### config.mk
export PLATFORM = asap7
export DESIGN_NAME = serial_subtractor
export DESIGN_NICKNAME = d
export VERILOG_FILES = /design/src/rtl/serial_subtractor.sv
export SDC_FILE = /design/constraint.sdc
export NUM_CORES = 1
export LEC_CHECK = 0
export BUFFER_PORTS_ARGS = -buffer_cell BUFx2_ASAP7_75t_R
export CAP_MARGIN = 5
export CORE_ASPECT_RATIO = 0.75
export CORE_MARGIN = 1
export CORE_UTILIZATION = 45
export CORNER = WC
export CTS_CLUSTER_DIAMETER = 20
export DETAILED_ROUTE_END_ITERATION = 8
export GPL_ROUTABILITY_DRIVEN = 1
export PLACE_DENSITY = 0.71
export SLEW_MARGIN = 5
export SYNTH_ARGS = -nofsm -noshare
export SYNTH_HDL_FRONTEND = slang
export SYNTH_SLANG_ARGS = --single-unit
### constraint.sdc
# times in ps, capacitances in fF
create_clock -name clk_i -period 720 [get_ports clk_i]
set_input_delay 216 -clock clk_i [delete_from_list [all_inputs] [get_ports clk_i]]
set_output_delay 216 -clock clk_i [all_outputs]
set_load 5 [all_outputs]
### src/rtl/serial_subtractor.sv
// Bit-serial subtractor: computes A - B - Bin one bit per clock, LSB first.
// Results are published only on completion and held until the next one.
module serial_subtractor #(
    parameter int unsigned WIDTH = 8
) (
    input  logic             clk_i,
    input  logic             rst_ni,
    input  logic             start_i,
    input  logic [WIDTH-1:0] A_i,
    input  logic [WIDTH-1:0] B_i,
    input  logic             Bin_i,
    output logic             busy_o,
    output logic             done_o,
    output logic [WIDTH-1:0] D_o,
    output logic             Bout_o,
    output logic             Ovf_o
);

    localparam int unsigned CW = $clog2(WIDTH + 1);

    typedef enum logic [1:0] {
        IDLE,
        SHIFT,
        DONE
    } state_t;

    state_t state_q;
    state_t state_d;

    logic [WIDTH-1:0] a_q;
    logic [WIDTH-1:0] b_q;
    logic [WIDTH-1:0] res_q;
    logic [WIDTH-1:0] d_q;
    logic [CW-1:0]    cnt_q;
    logic             br_q;
    logic             a_msb_q;
    logic             b_msb_q;
    logic             bout_q;
    logic             ovf_q;

    logic             last;
    logic             load;
    logic             step;
    logic             finish;
    logic             diff_bit;
    logic             br_next;

    // One full-subtractor slice on the current LSBs
    assign diff_bit = a_q[0] ^ b_q[0] ^ br_q;
    assign br_next  = (~a_q[0] & b_q[0])
                    | (~(a_q[0] ^ b_q[0]) & br_q);

    // Counter reaches WIDTH only after every bit has been shifted
    assign last = (cnt_q == CW'(WIDTH));

    always_comb begin
        state_d = state_q;
        load    = 1'b0;
        step    = 1'b0;
        finish  = 1'b0;
        unique case (state_q)
            IDLE: begin
                if (start_i) begin
                    load    = 1'b1;
                    state_d = SHIFT;
                end
            end
            SHIFT: begin
                if (last) begin
                    finish  = 1'b1;
                    state_d = DONE;
                end else begin
                    step = 1'b1;
                end
            end
            DONE: begin
                state_d = IDLE;
            end
            default: begin
                state_d = IDLE;
            end
        endcase
    end

    always_ff @(posedge clk_i or negedge rst_ni) begin
        if (!rst_ni) begin
            state_q <= IDLE;
        end else begin
            state_q <= state_d;
        end
    end

    always_ff @(posedge clk_i or negedge rst_ni) begin
        if (!rst_ni) begin
            a_q     <= '0;
            b_q     <= '0;
            res_q   <= '0;
            cnt_q   <= '0;
            br_q    <= 1'b0;
            a_msb_q <= 1'b0;
            b_msb_q <= 1'b0;
        end else if (load) begin
            a_q     <= A_i;
            b_q     <= B_i;
            res_q   <= '0;
            cnt_q   <= '0;
            br_q    <= Bin_i;
            a_msb_q <= A_i[WIDTH-1];
            b_msb_q <= B_i[WIDTH-1];
        end else if (step) begin
            a_q   <= a_q >> 1;
            b_q   <= b_q >> 1;
            res_q <= {diff_bit, res_q[WIDTH-1:1]};
            cnt_q <= cnt_q + CW'(1);
            br_q  <= br_next;
        end
    end

    // Visible results change only when an operation completes
    always_ff @(posedge clk_i or negedge rst_ni) begin
        if (!rst_ni) begin
            d_q    <= '0;
            bout_q <= 1'b0;
            ovf_q  <= 1'b0;
        end else if (finish) begin
            d_q    <= res_q;
            bout_q <= br_q;
            ovf_q  <= (a_msb_q != b_msb_q)
                   && (res_q[WIDTH-1] != a_msb_q);
        end
    end

    assign busy_o = (state_q == SHIFT);
    assign done_o = (state_q == DONE);
    assign D_o    = d_q;
    assign Bout_o = bout_q;
    assign Ovf_o  = ovf_q;

endmodule

==> results.ini, run 1 <==
[setup_path]
arrival_ps = 356
r2r_cells = 5
cp_slowest_cell = DFFASRHQNx1
rrSetupSlack_ps = 233
path_class = flip-flop to output pin
worstPathRequired_ps = 504
reg2reg_from = cnt_q[1]
start_kind = flip-flop
worst-path-max-fanout = 14
crit_chain = INVx3 > NAND2x2 > INVx2 > BUFx2
cpPeakStageDelay_ps = 124
cp-endpoint = busy_o
rr_endpoint = a_q[2]
endpoint_kind = output pin
cp-startpoint = state_q[0]

[global_route]
grt_pass1_wl_um = 794
grt_pass1_vias = 1691
grt_util_all_layers_pct = 6.02
grt_overflow_total = 0
grt_start_max_net_pins = 31

[timing]
fin_crit_sh_pct = 79.4
hold_violations = 0
drv_slew = 0
tightest_slew_ps = 195
setup_viol = 0
hold_ws_ps = 84.3
slew_headroom_pct = 39.1
finalSetupTns_ps = 0
rsz0062_at_grt = false
skew_ps = 8.45
min_period_ps = 572
fmaxAchievable_mhz = 1750

[hold_path]
hold_path_class = flip-flop to flip-flop

[placement]
hpwl_um = 367
routabilityCongestion = 0.530
io_buffers = 31

[power]
ir_drop_mv = 1.88
cellLeakagePower_uw = 0.292
p_per_area_nw_per_um2 = 7130

[cells_and_area]
syn_to_final_growth_pct = 17.0
nFillCells = 346
n_antenna_cell = 0
fin_nets = 278
layout-drive-gt1-share_pct = 33.9

[clocking]
htreeDepth = 2
cts_buffers = 5
cts_post_setup_buffers_inserted = 0
cts_tree = done
insertion_delay_ps = 79
postCtsHoldBufs = 0
clock_sinks = 43
cts_buffer_depth = 2
clkSlewWorstSetupHoldPaths_ps = 59
cts_root_buffer = BUFx2
post_cts_resized = 0

[detailed_routing]
drtAntennaViolNets = 0
first_iter_violations = 71
finalWirelength_um = 492
drc = 0
drt_pass1_iterations = 4
wire_per_inst_um = 1.60
via_per_inst = 6.20
vias = 1902

[floorplanning]
initial_core_util_pct = 47.4
io_pins = 32
dieArea_um2 = 104
rows = 25
core_um2 = 63.4
die-width_um = 11.4
die_h_um = 9.08

[yosys]
synth_most_common_cell = DFFASRHQNx1
async_reset_ff_share_pct = 100
syn_inst = 184
ys.flop_type = DFFASRHQNx1
syn_area_um2 = 30.0
synth.largest_area_cell = DFFASRHQNx1
synth_area_leaders = DFFASRHQNx1 54%, AO221x1 5.3%, AND2x2 4.7%
ys_seq_area_share_pct = 54.3
synth-seq-cells = 43
synth_warnings = 1
synth.distinct_cells = 29
synth_common_cells = 43 x DFFASRHQNx1, 32 x INVx1, 16 x AND2x2
synthDominantCellAreaShare_pct = 54.3
synth.avg_cell_area_um2 = 0.163

[run]
maxCapViolCount = 0

[outcome]
outcome = completed

-- power by group --
group	internal, uW	total (uW)	switching (uW)
Combinational	52.3	115	62.3
Sequential	93.9	112	18.1
Clock	7.13	23.9	16.8
-- worst min-delay path by stage --
| stage | endpoint | startpoint | cells past startpoint |
|---|---|---|---|
| after floorplan | Ovf_o | Ovf_o | 1 |
| after global placement | Ovf_o | Ovf_o | 1 |
| after detailed placement | Ovf_o | Ovf_o | 1 |
| after CTS | res_q[2] | res_q[3] | 1 |
| after global routing | res_q[2] | res_q[3] | 1 |
| final | res_q[2] | res_q[3] | 1 |
-- cells by family (layout without fill, tap and decap cells) --
kind of cell	count (synthesis)	in the layout	share of synthesized area (%)
compound gates	51	51	22.1
xor+xnor	2	2	1.07
fa+ha+maj	1	1	0.680
buf+inv	46	77	9.37
flops	43	43	54.3
other cells	1	43	0.146
simple gates	40	40	12.3
-- routing by layer --
layer	wire, um	up-vias	track usage, %
M7	0	-	0
M6	0	0	0
M5	17	0	1.73
M4	46	22	2.50
M3	230	114	11.1
M2	197	1059	14.1
M1	-	707	-
-- sequential cells by signal (all words and copies together) (netlist names) --
register,flops
a_q,8
cnt_q,4
b_q,8
D_o,8
b_msb_q,1
br_q,1
Ovf_o,1
Bout_o,1
state_q,2
a_msb_q,1
res_q,8
-- layout make-up --
cell class / instances / area [um^2] / area share (%)
flip-flops and latches: 43 / 16.3 / 46.4
multi-input cells: 94 / 10.9 / 30.9
repair buffers: 34 / 2.48 / 7.05
tie cells: 43 / 1.88 / 5.35
inverters: 36 / 1.65 / 4.69
well taps: 50 / 1.46 / 4.15
clock buffers: 6 / 0.437 / 1.24
clock inverters: 1 / 0.0729 / 0.207
-- layout by cell type (no fill, tap or decap) --
cell and instances:
INVx2 3, OR5x1 1, NAND2x1 11, OAI21x1 2, AOI21x1 9, FAx1 1
AO221x1 11, AO21x1 3, AND2x2 16, AO22x2 1, AND3x4 1, INVx3 2
NOR2x1 4, OA21x2 10, XOR2x2 1, TIEHIx1 43, INVx1 32, OA22x2 8
XNOR2x2 1, OR3x1 3, OA211x2 3, NAND2x2 1, AOI221x1 4, DFFASRHQNx1 43
BUFx2 40, AND3x1 3
-- per-stage QoR --
stage | cells | total power (uW) | util, % | setup WS (ps) | cell area [um^2]
2_1_floorplan | 226 | 213 | - | 286 | 31.9
3_3_place_gp | 300 | 227 | 54.6 | 209 | 34.6
3_5_place_dp | 300 | 230 | 54.6 | 208 | 34.6
4_1_cts | 307 | 252 | 55.4 | 147 | 35.2
5_1_grt | 307 | 260 | 55.4 | 131 | 35.2
6_report | 307 | 251 | 55.4 | 148 | 35.2
-- worst max-delay path: cells and delay by family, from the launching register on --
kind                   cells  cell delay (ps)
AND/OR/NAND/NOR            1               53
buffers and inverters      3               98
flip-flops                 1              124
Note: power is estimated with default switching activity, not from simulation.
==> run 2: changes to the inputs <==
Settings changed: ABC_AREA set to 1, PLACE_DENSITY 0.71 to 0.7.
Clock period 720 ps to 550 ps, I/O delays scaled along.
==> results.ini, run 2 <==
[outcome]
outcome = completed  ; unchanged

[clocking]
cts_root_buffer = BUFx2  ; unchanged
cts_buffers = 5  ; unchanged
postCtsHoldBufs = 0  ; unchanged
htreeDepth = 2  ; unchanged
cts_buffer_depth = 2  ; unchanged
clkSlewWorstSetupHoldPaths_ps = 56  ; was 59 ps
cts_post_setup_buffers_inserted = 0  ; unchanged
clock_sinks = 43  ; unchanged
insertion_delay_ps = 81  ; was 79 ps
post_cts_resized = 0  ; unchanged
cts_tree = done  ; unchanged

[timing]
tightest_slew_ps = 260  ; was 195 ps
rsz0062_at_grt = false  ; unchanged
hold_violations = 0  ; unchanged
fmaxAchievable_mhz = 1910
min_period_ps = 524
setup_viol = 0  ; unchanged
skew_ps = 7.74  ; was 8.45 ps
drv_slew = 0  ; unchanged
slew_headroom_pct = 18.7  ; was 39.1%
finalSetupTns_ps = 0  ; unchanged
fin_crit_sh_pct = 95.3

[yosys]
synth.avg_cell_area_um2 = 0.141  ; was 0.163 um^2
synth_warnings = 1  ; unchanged
synth_area_leaders = DFFASRHQNx1 43%, OAI21x1 11%, NAND2x1 8.1%  ; was DFFASRHQNx1 54%, AO221x1 5.3%, AND2x2 4.7%
synth.distinct_cells = 23  ; was 29
synth_common_cells = 54 x INVx1, 43 x DFFASRHQNx1, 35 x NAND2x1  ; was 43 x DFFASRHQNx1, 32 x INVx1, 16 x AND2x2
syn_inst = 267  ; was 184
ys.flop_type = DFFASRHQNx1  ; unchanged
synth-seq-cells = 43  ; unchanged
ys_seq_area_share_pct = 43.4  ; was 54.3%
synth_most_common_cell = INVx1  ; was DFFASRHQNx1
synthDominantCellAreaShare_pct = 43.4  ; was 54.3%
syn_area_um2 = 37.6  ; was 30.0 um^2
synth.largest_area_cell = DFFASRHQNx1  ; unchanged
async_reset_ff_share_pct = 100  ; unchanged

[floorplanning]
core_um2 = 82.0  ; was 63.4 um^2
rows = 29  ; was 25
io_pins = 32  ; unchanged
die-width_um = 12.6  ; was 11.4 um
die_h_um = 9.92  ; was 9.08 um
initial_core_util_pct = 45.8  ; was 47.4%
dieArea_um2 = 124  ; was 104 um^2

[placement]
io_buffers = 31  ; unchanged
hpwl_um = 423  ; was 367 um
routabilityCongestion = 0.541  ; was 0.530
placed_area_um2 = 42.7  ; was 34.6 um^2

[cells_and_area]
syn_to_final_growth_pct = 15.4  ; was 17.0%
n_antenna_cell = 0  ; unchanged
design_area_um2 = 43.4  ; was 35.2 um^2
layout_common_cells = 54 x INVx1, 43 x DFFASRHQNx1, 43 x TIEHIx1, 43 x BUFx2, 35 x NAND2x1  ; was 43 x DFFASRHQNx1, 43 x TIEHIx1, 40 x BUFx2
fin_nets = 363  ; was 278
nFillCells = 475  ; was 346
final_common_cell = INVx1
seqCellArea_um2 = 16.3  ; unchanged
layout-drive-gt1-share_pct = 22.7  ; was 33.9%
multi_input_area_um2 = 17.5  ; was 10.9 um^2

[detailed_routing]
first_iter_violations = 43  ; was 71
vias = 2309  ; was 1902
drc = 0  ; unchanged
via_per_inst = 5.76  ; was 6.20
drt_pass1_iterations = 3  ; was 4
finalWirelength_um = 557  ; was 492 um
drtAntennaViolNets = 0  ; unchanged
wire_per_inst_um = 1.39  ; was 1.60 um

[power]
p_per_area_nw_per_um2 = 9330  ; was 7130 nW/um^2
ir_drop_mv = 3.99  ; was 1.88 mV
cellLeakagePower_uw = 0.362  ; was 0.292 uW

[global_route]
grt_pass1_wl_um = 980  ; was 794 um
grt_util_all_layers_pct = 5.86  ; was 6.02%
grt_pass1_vias = 2287  ; was 1691
grt_overflow_total = 0  ; unchanged
grt_start_max_net_pins = 30  ; was 31

[setup_path]
r2r_cells = 5  ; unchanged
worstPathRequired_ps = 385  ; was 504 ps
arrival_ps = 359  ; was 356 ps
cp-startpoint = state_q[1]  ; was state_q[0]
rr_endpoint = res_q[4]  ; was a_q[2]
endpoint_kind = output pin  ; unchanged
path_class = flip-flop to output pin  ; unchanged
worst-path-max-fanout = 10  ; was 14
start_kind = flip-flop  ; unchanged
reg2reg_from = state_q[1]  ; was cnt_q[1]
rrSetupSlack_ps = 98  ; was 233 ps

[hold_path]
hp-start = res_q[3]  ; unchanged
holdPathEnd = D_o[3]  ; was res_q[2]
hold_path_class = flip-flop to flip-flop  ; unchanged
min_path_cells = 1  ; unchanged

[run]
maxCapViolCount = 0  ; unchanged

-- run 2: cell count changes in the layout (fill, tap and decap cells not counted), sizes merged, moves of 9 or more --
cell   delta
INV      +18
NAND2    +38
NOR2      +9
OAI21    +32
AO221    -11
NAND3    +16
-- run 2: worst max path at each step --
stage | end | slack (ps) | cells after the start
3_3_place_gp | res_q[5] | 77 | 6
6_report | busy_o | 26 | 3
4_1_cts | busy_o | 23 | 3
3_5_place_dp | res_q[4] | 72 | 6
2_1_floorplan | a_q[1] | 106 | 6
5_1_grt | busy_o | 10 | 3
-- run 2: logic make-up (layout without fill, tap and decap cells) --
family	Yosys count	in the layout	share of synthesized area [%]
compound gates	53	53	16.1
fa+ha+maj	1	1	0.543
buf+inv	68	102	10.0
flops	43	43	43.4
other cells	1	43	0.116
simple gates	101	101	29.9
-- run 2: routing by layer --
layer  wire length [um]  global-route usage (%)
M5                   15                    1.30
M3                  258                    10.9
M7                    0                       0
M4                   40                    2.13
M2                  242                    14.3
M6                    0                       0
-- run 2: final cells by class --
| class | instances | area share, % |
|---|---|---|
| clock buffers | 8 | 1.65 |
| inverters | 55 | 5.58 |
| multi-input cells | 155 | 40.3 |
| flip-flops and latches | 43 | 37.6 |
| well taps | 58 | 3.90 |
| tie cells | 43 | 4.33 |
| repair buffers | 39 | 6.72 |
-- run 2: worst max-delay path: stages, from the launching register on --
cell,delay [ps]
DFFASRHQNx1,156
INVx2,34
NOR2x2,36
BUFx2,52
-- run 2: where the power goes --
group / switching, uW / total [uW] / internal, uW
Clock: 22.1 / 38.1 / 16.0
Combinational: 148 / 231 / 82.2
Sequential: 19.6 / 136 / 116
-- run 2: through the flow --
| step | worst slack [ps] | hold WS (ps) | power, uW | utilization [%] | std cells |
|---|---|---|---|---|---|
| final | 26.0 | 78.7 | 405 | 52.9 | 401 |
| after global routing | 10.0 | 78.9 | 424 | 52.9 | 401 |
| after CTS | 23.4 | 79.6 | 408 | 52.9 | 401 |
| after detailed placement | 72.2 | 81.3 | 371 | 52.0 | 393 |
| after global placement | 76.7 | 81.4 | 369 | 52.0 | 393 |
| after floorplan | 106 | 79.5 | 348 | - | 309 |
==> run 3: changes to the inputs <==
Settings changed: ABC_AREA 1 to unset, PLACE_DENSITY 0.7 to 0.71.
==> results.ini, run 3 (synthesized netlist as in run 1, its figures left out) <==
[hold_path]
hold_path_class = flip-flop to flip-flop  ; unchanged

[cells_and_area]
final_util_pct = 55.8  ; was 52.9%
layout-drive-gt1-share_pct = 34.1  ; was 22.7%
seqCellArea_um2 = 16.3  ; unchanged
n_antenna_cell = 0  ; unchanged
nFillCells = 367  ; was 475
multi_input_area_um2 = 10.9  ; was 17.5 um^2
instances_no_fill = 308  ; was 401
syn_to_final_growth_pct = 17.9  ; was 15.4%
layout_common_cells = 43 x DFFASRHQNx1, 43 x TIEHIx1, 39 x BUFx2  ; was 54 x INVx1, 43 x DFFASRHQNx1, 43 x TIEHIx1, 43 x BUFx2, 35 x NAND2x1
design_area_um2 = 35.4  ; was 43.4 um^2
fin_nets = 278  ; was 363

[power]
ir_drop_mv = 2.84  ; was 3.99 mV
p_per_area_nw_per_um2 = 9470  ; was 9330 nW/um^2
cellLeakagePower_uw = 0.298  ; was 0.362 uW
power.total_uw = 335  ; was 405 uW

[timing]
min_period_ps = 521  ; was 524 ps
skew_ps = 8.96  ; was 7.74 ps
slew_headroom_pct = 38.4  ; was 18.7%
setup_viol = 0  ; unchanged
hold_violations = 0  ; unchanged
finalSetupTns_ps = 0  ; unchanged
tightest_slew_ps = 197  ; was 260 ps
fmaxAchievable_mhz = 1920  ; was 1910 MHz
rsz0062_at_grt = false  ; unchanged
drv_slew = 0  ; unchanged
fin_crit_sh_pct = 94.7  ; was 95.3%

[setup_path]
endpoint_kind = output pin  ; unchanged
worstPathRequired_ps = 385  ; about the same
path_class = flip-flop to output pin  ; unchanged
arrival_ps = 356  ; was 359 ps
start_kind = flip-flop  ; unchanged
worst-path-max-fanout = 14  ; was 10

[detailed_routing]
finalWirelength_um = 488  ; was 557 um
vias = 1895  ; was 2309
drt_pass1_iterations = 3  ; unchanged
drc = 0  ; unchanged
via_per_inst = 6.15  ; was 5.76
first_iter_violations = 55  ; was 43
wire_per_inst_um = 1.58  ; was 1.39 um
drtAntennaViolNets = 0  ; unchanged

[clocking]
cts_buffers = 5  ; unchanged
cts_root_buffer = BUFx2  ; unchanged
insertion_delay_ps = 80  ; was 81 ps
cts_tree = done  ; unchanged
clkSlewWorstSetupHoldPaths_ps = 59  ; was 56 ps
postCtsHoldBufs = 0  ; unchanged
clock_sinks = 43  ; unchanged
htreeDepth = 2  ; unchanged
post_cts_resized = 0  ; unchanged
cts_post_setup_buffers_inserted = 0  ; unchanged
cts_buffer_depth = 2  ; unchanged

[global_route]
grt_pass1_vias = 1719  ; was 2287
grt_pass1_wl_um = 789  ; was 980 um
grt_util_all_layers_pct = 6.00  ; was 5.86%
grt_overflow_total = 0  ; unchanged
grt_start_max_net_pins = 30  ; unchanged

[floorplanning]
rows = 25  ; was 29
core_um2 = 63.4  ; was 82.0 um^2
dieArea_um2 = 104  ; was 124 um^2
die-width_um = 11.4  ; was 12.6 um
initial_core_util_pct = 47.4  ; was 45.8%
die_h_um = 9.08  ; was 9.92 um
io_pins = 32  ; unchanged

[outcome]
outcome = completed  ; unchanged

[run]
maxCapViolCount = 0  ; unchanged

[placement]
dp_cells = 300  ; was 393
hpwl_um = 356  ; was 423 um
routabilityCongestion = 0.538  ; was 0.541
io_buffers = 31  ; unchanged
placed_area_um2 = 34.7  ; was 42.7 um^2

## run 3: changes by cell type in the layout (fill, tap and decap cells not counted), moves of 11 or more
| cell | previous run | this run |
|---|---|---|
| NAND2x2 | 15 | 1 |
| AO221x1 | 0 | 11 |
| NAND2x1 | 35 | 11 |
| INVx1 | 54 | 32 |
| OAI21x1 | 34 | 2 |
| NAND3x1 | 16 | 0 |
## run 3: path summary, 6_finish.rpt
kind	startpoint	endpoint	slack, ps	depth (start not counted)
max reg2reg	state_q[0]	Ovf_o	100	7
min	res_q[3]	res_q[2]	84	1
max	state_q[0]	busy_o	29	4
max in group asynchronous	rst_ni	a_q[3]	297	2
min reg2reg	res_q[3]	res_q[2]	84	1
min in group asynchronous	rst_ni	D_o[1]	108	1
## run 3: power by group
group          internal (uW)  switching (uW)
registers                123            23.6
clock network           16.0            22.1
logic                   68.5            82.0
total                    207             128
## run 3: routing by layer
layer | up-vias | global-route usage, % | routed length (um)
M1 | 708 | - | -
M2 | 1052 | 14.0 | 201
M3 | 110 | 10.7 | 212
M4 | 25 | 2.69 | 49
M5 | 0 | 2.20 | 24
M6 | 0 | 0 | 0
M7 | - | 0 | 0
## run 3: critical path, cell delays in order (launching register included)
cell and delay [ps]:
DFFASRHQNx1 125, INVx3 25, NAND2x2 52, INVx2 26, BUFx2 47
## run 3: through the flow
stage	setup slack, ps	hold slack [ps]
after CTS	29.0	84.8
after floorplan	167	80.7
after global placement	96.3	88.6
after detailed placement	96.3	88.0
after global routing	13.5	87.6
final	29.3	84.0
## run 3: cell type report
type,count,area share [%]
timing repair buffer,34,7.16
tie,43,5.31
tap,50,4.12
clock buffer,8,2.02
sequential,43,46.0
inverter,36,4.65
multi-input combinational,94,30.7
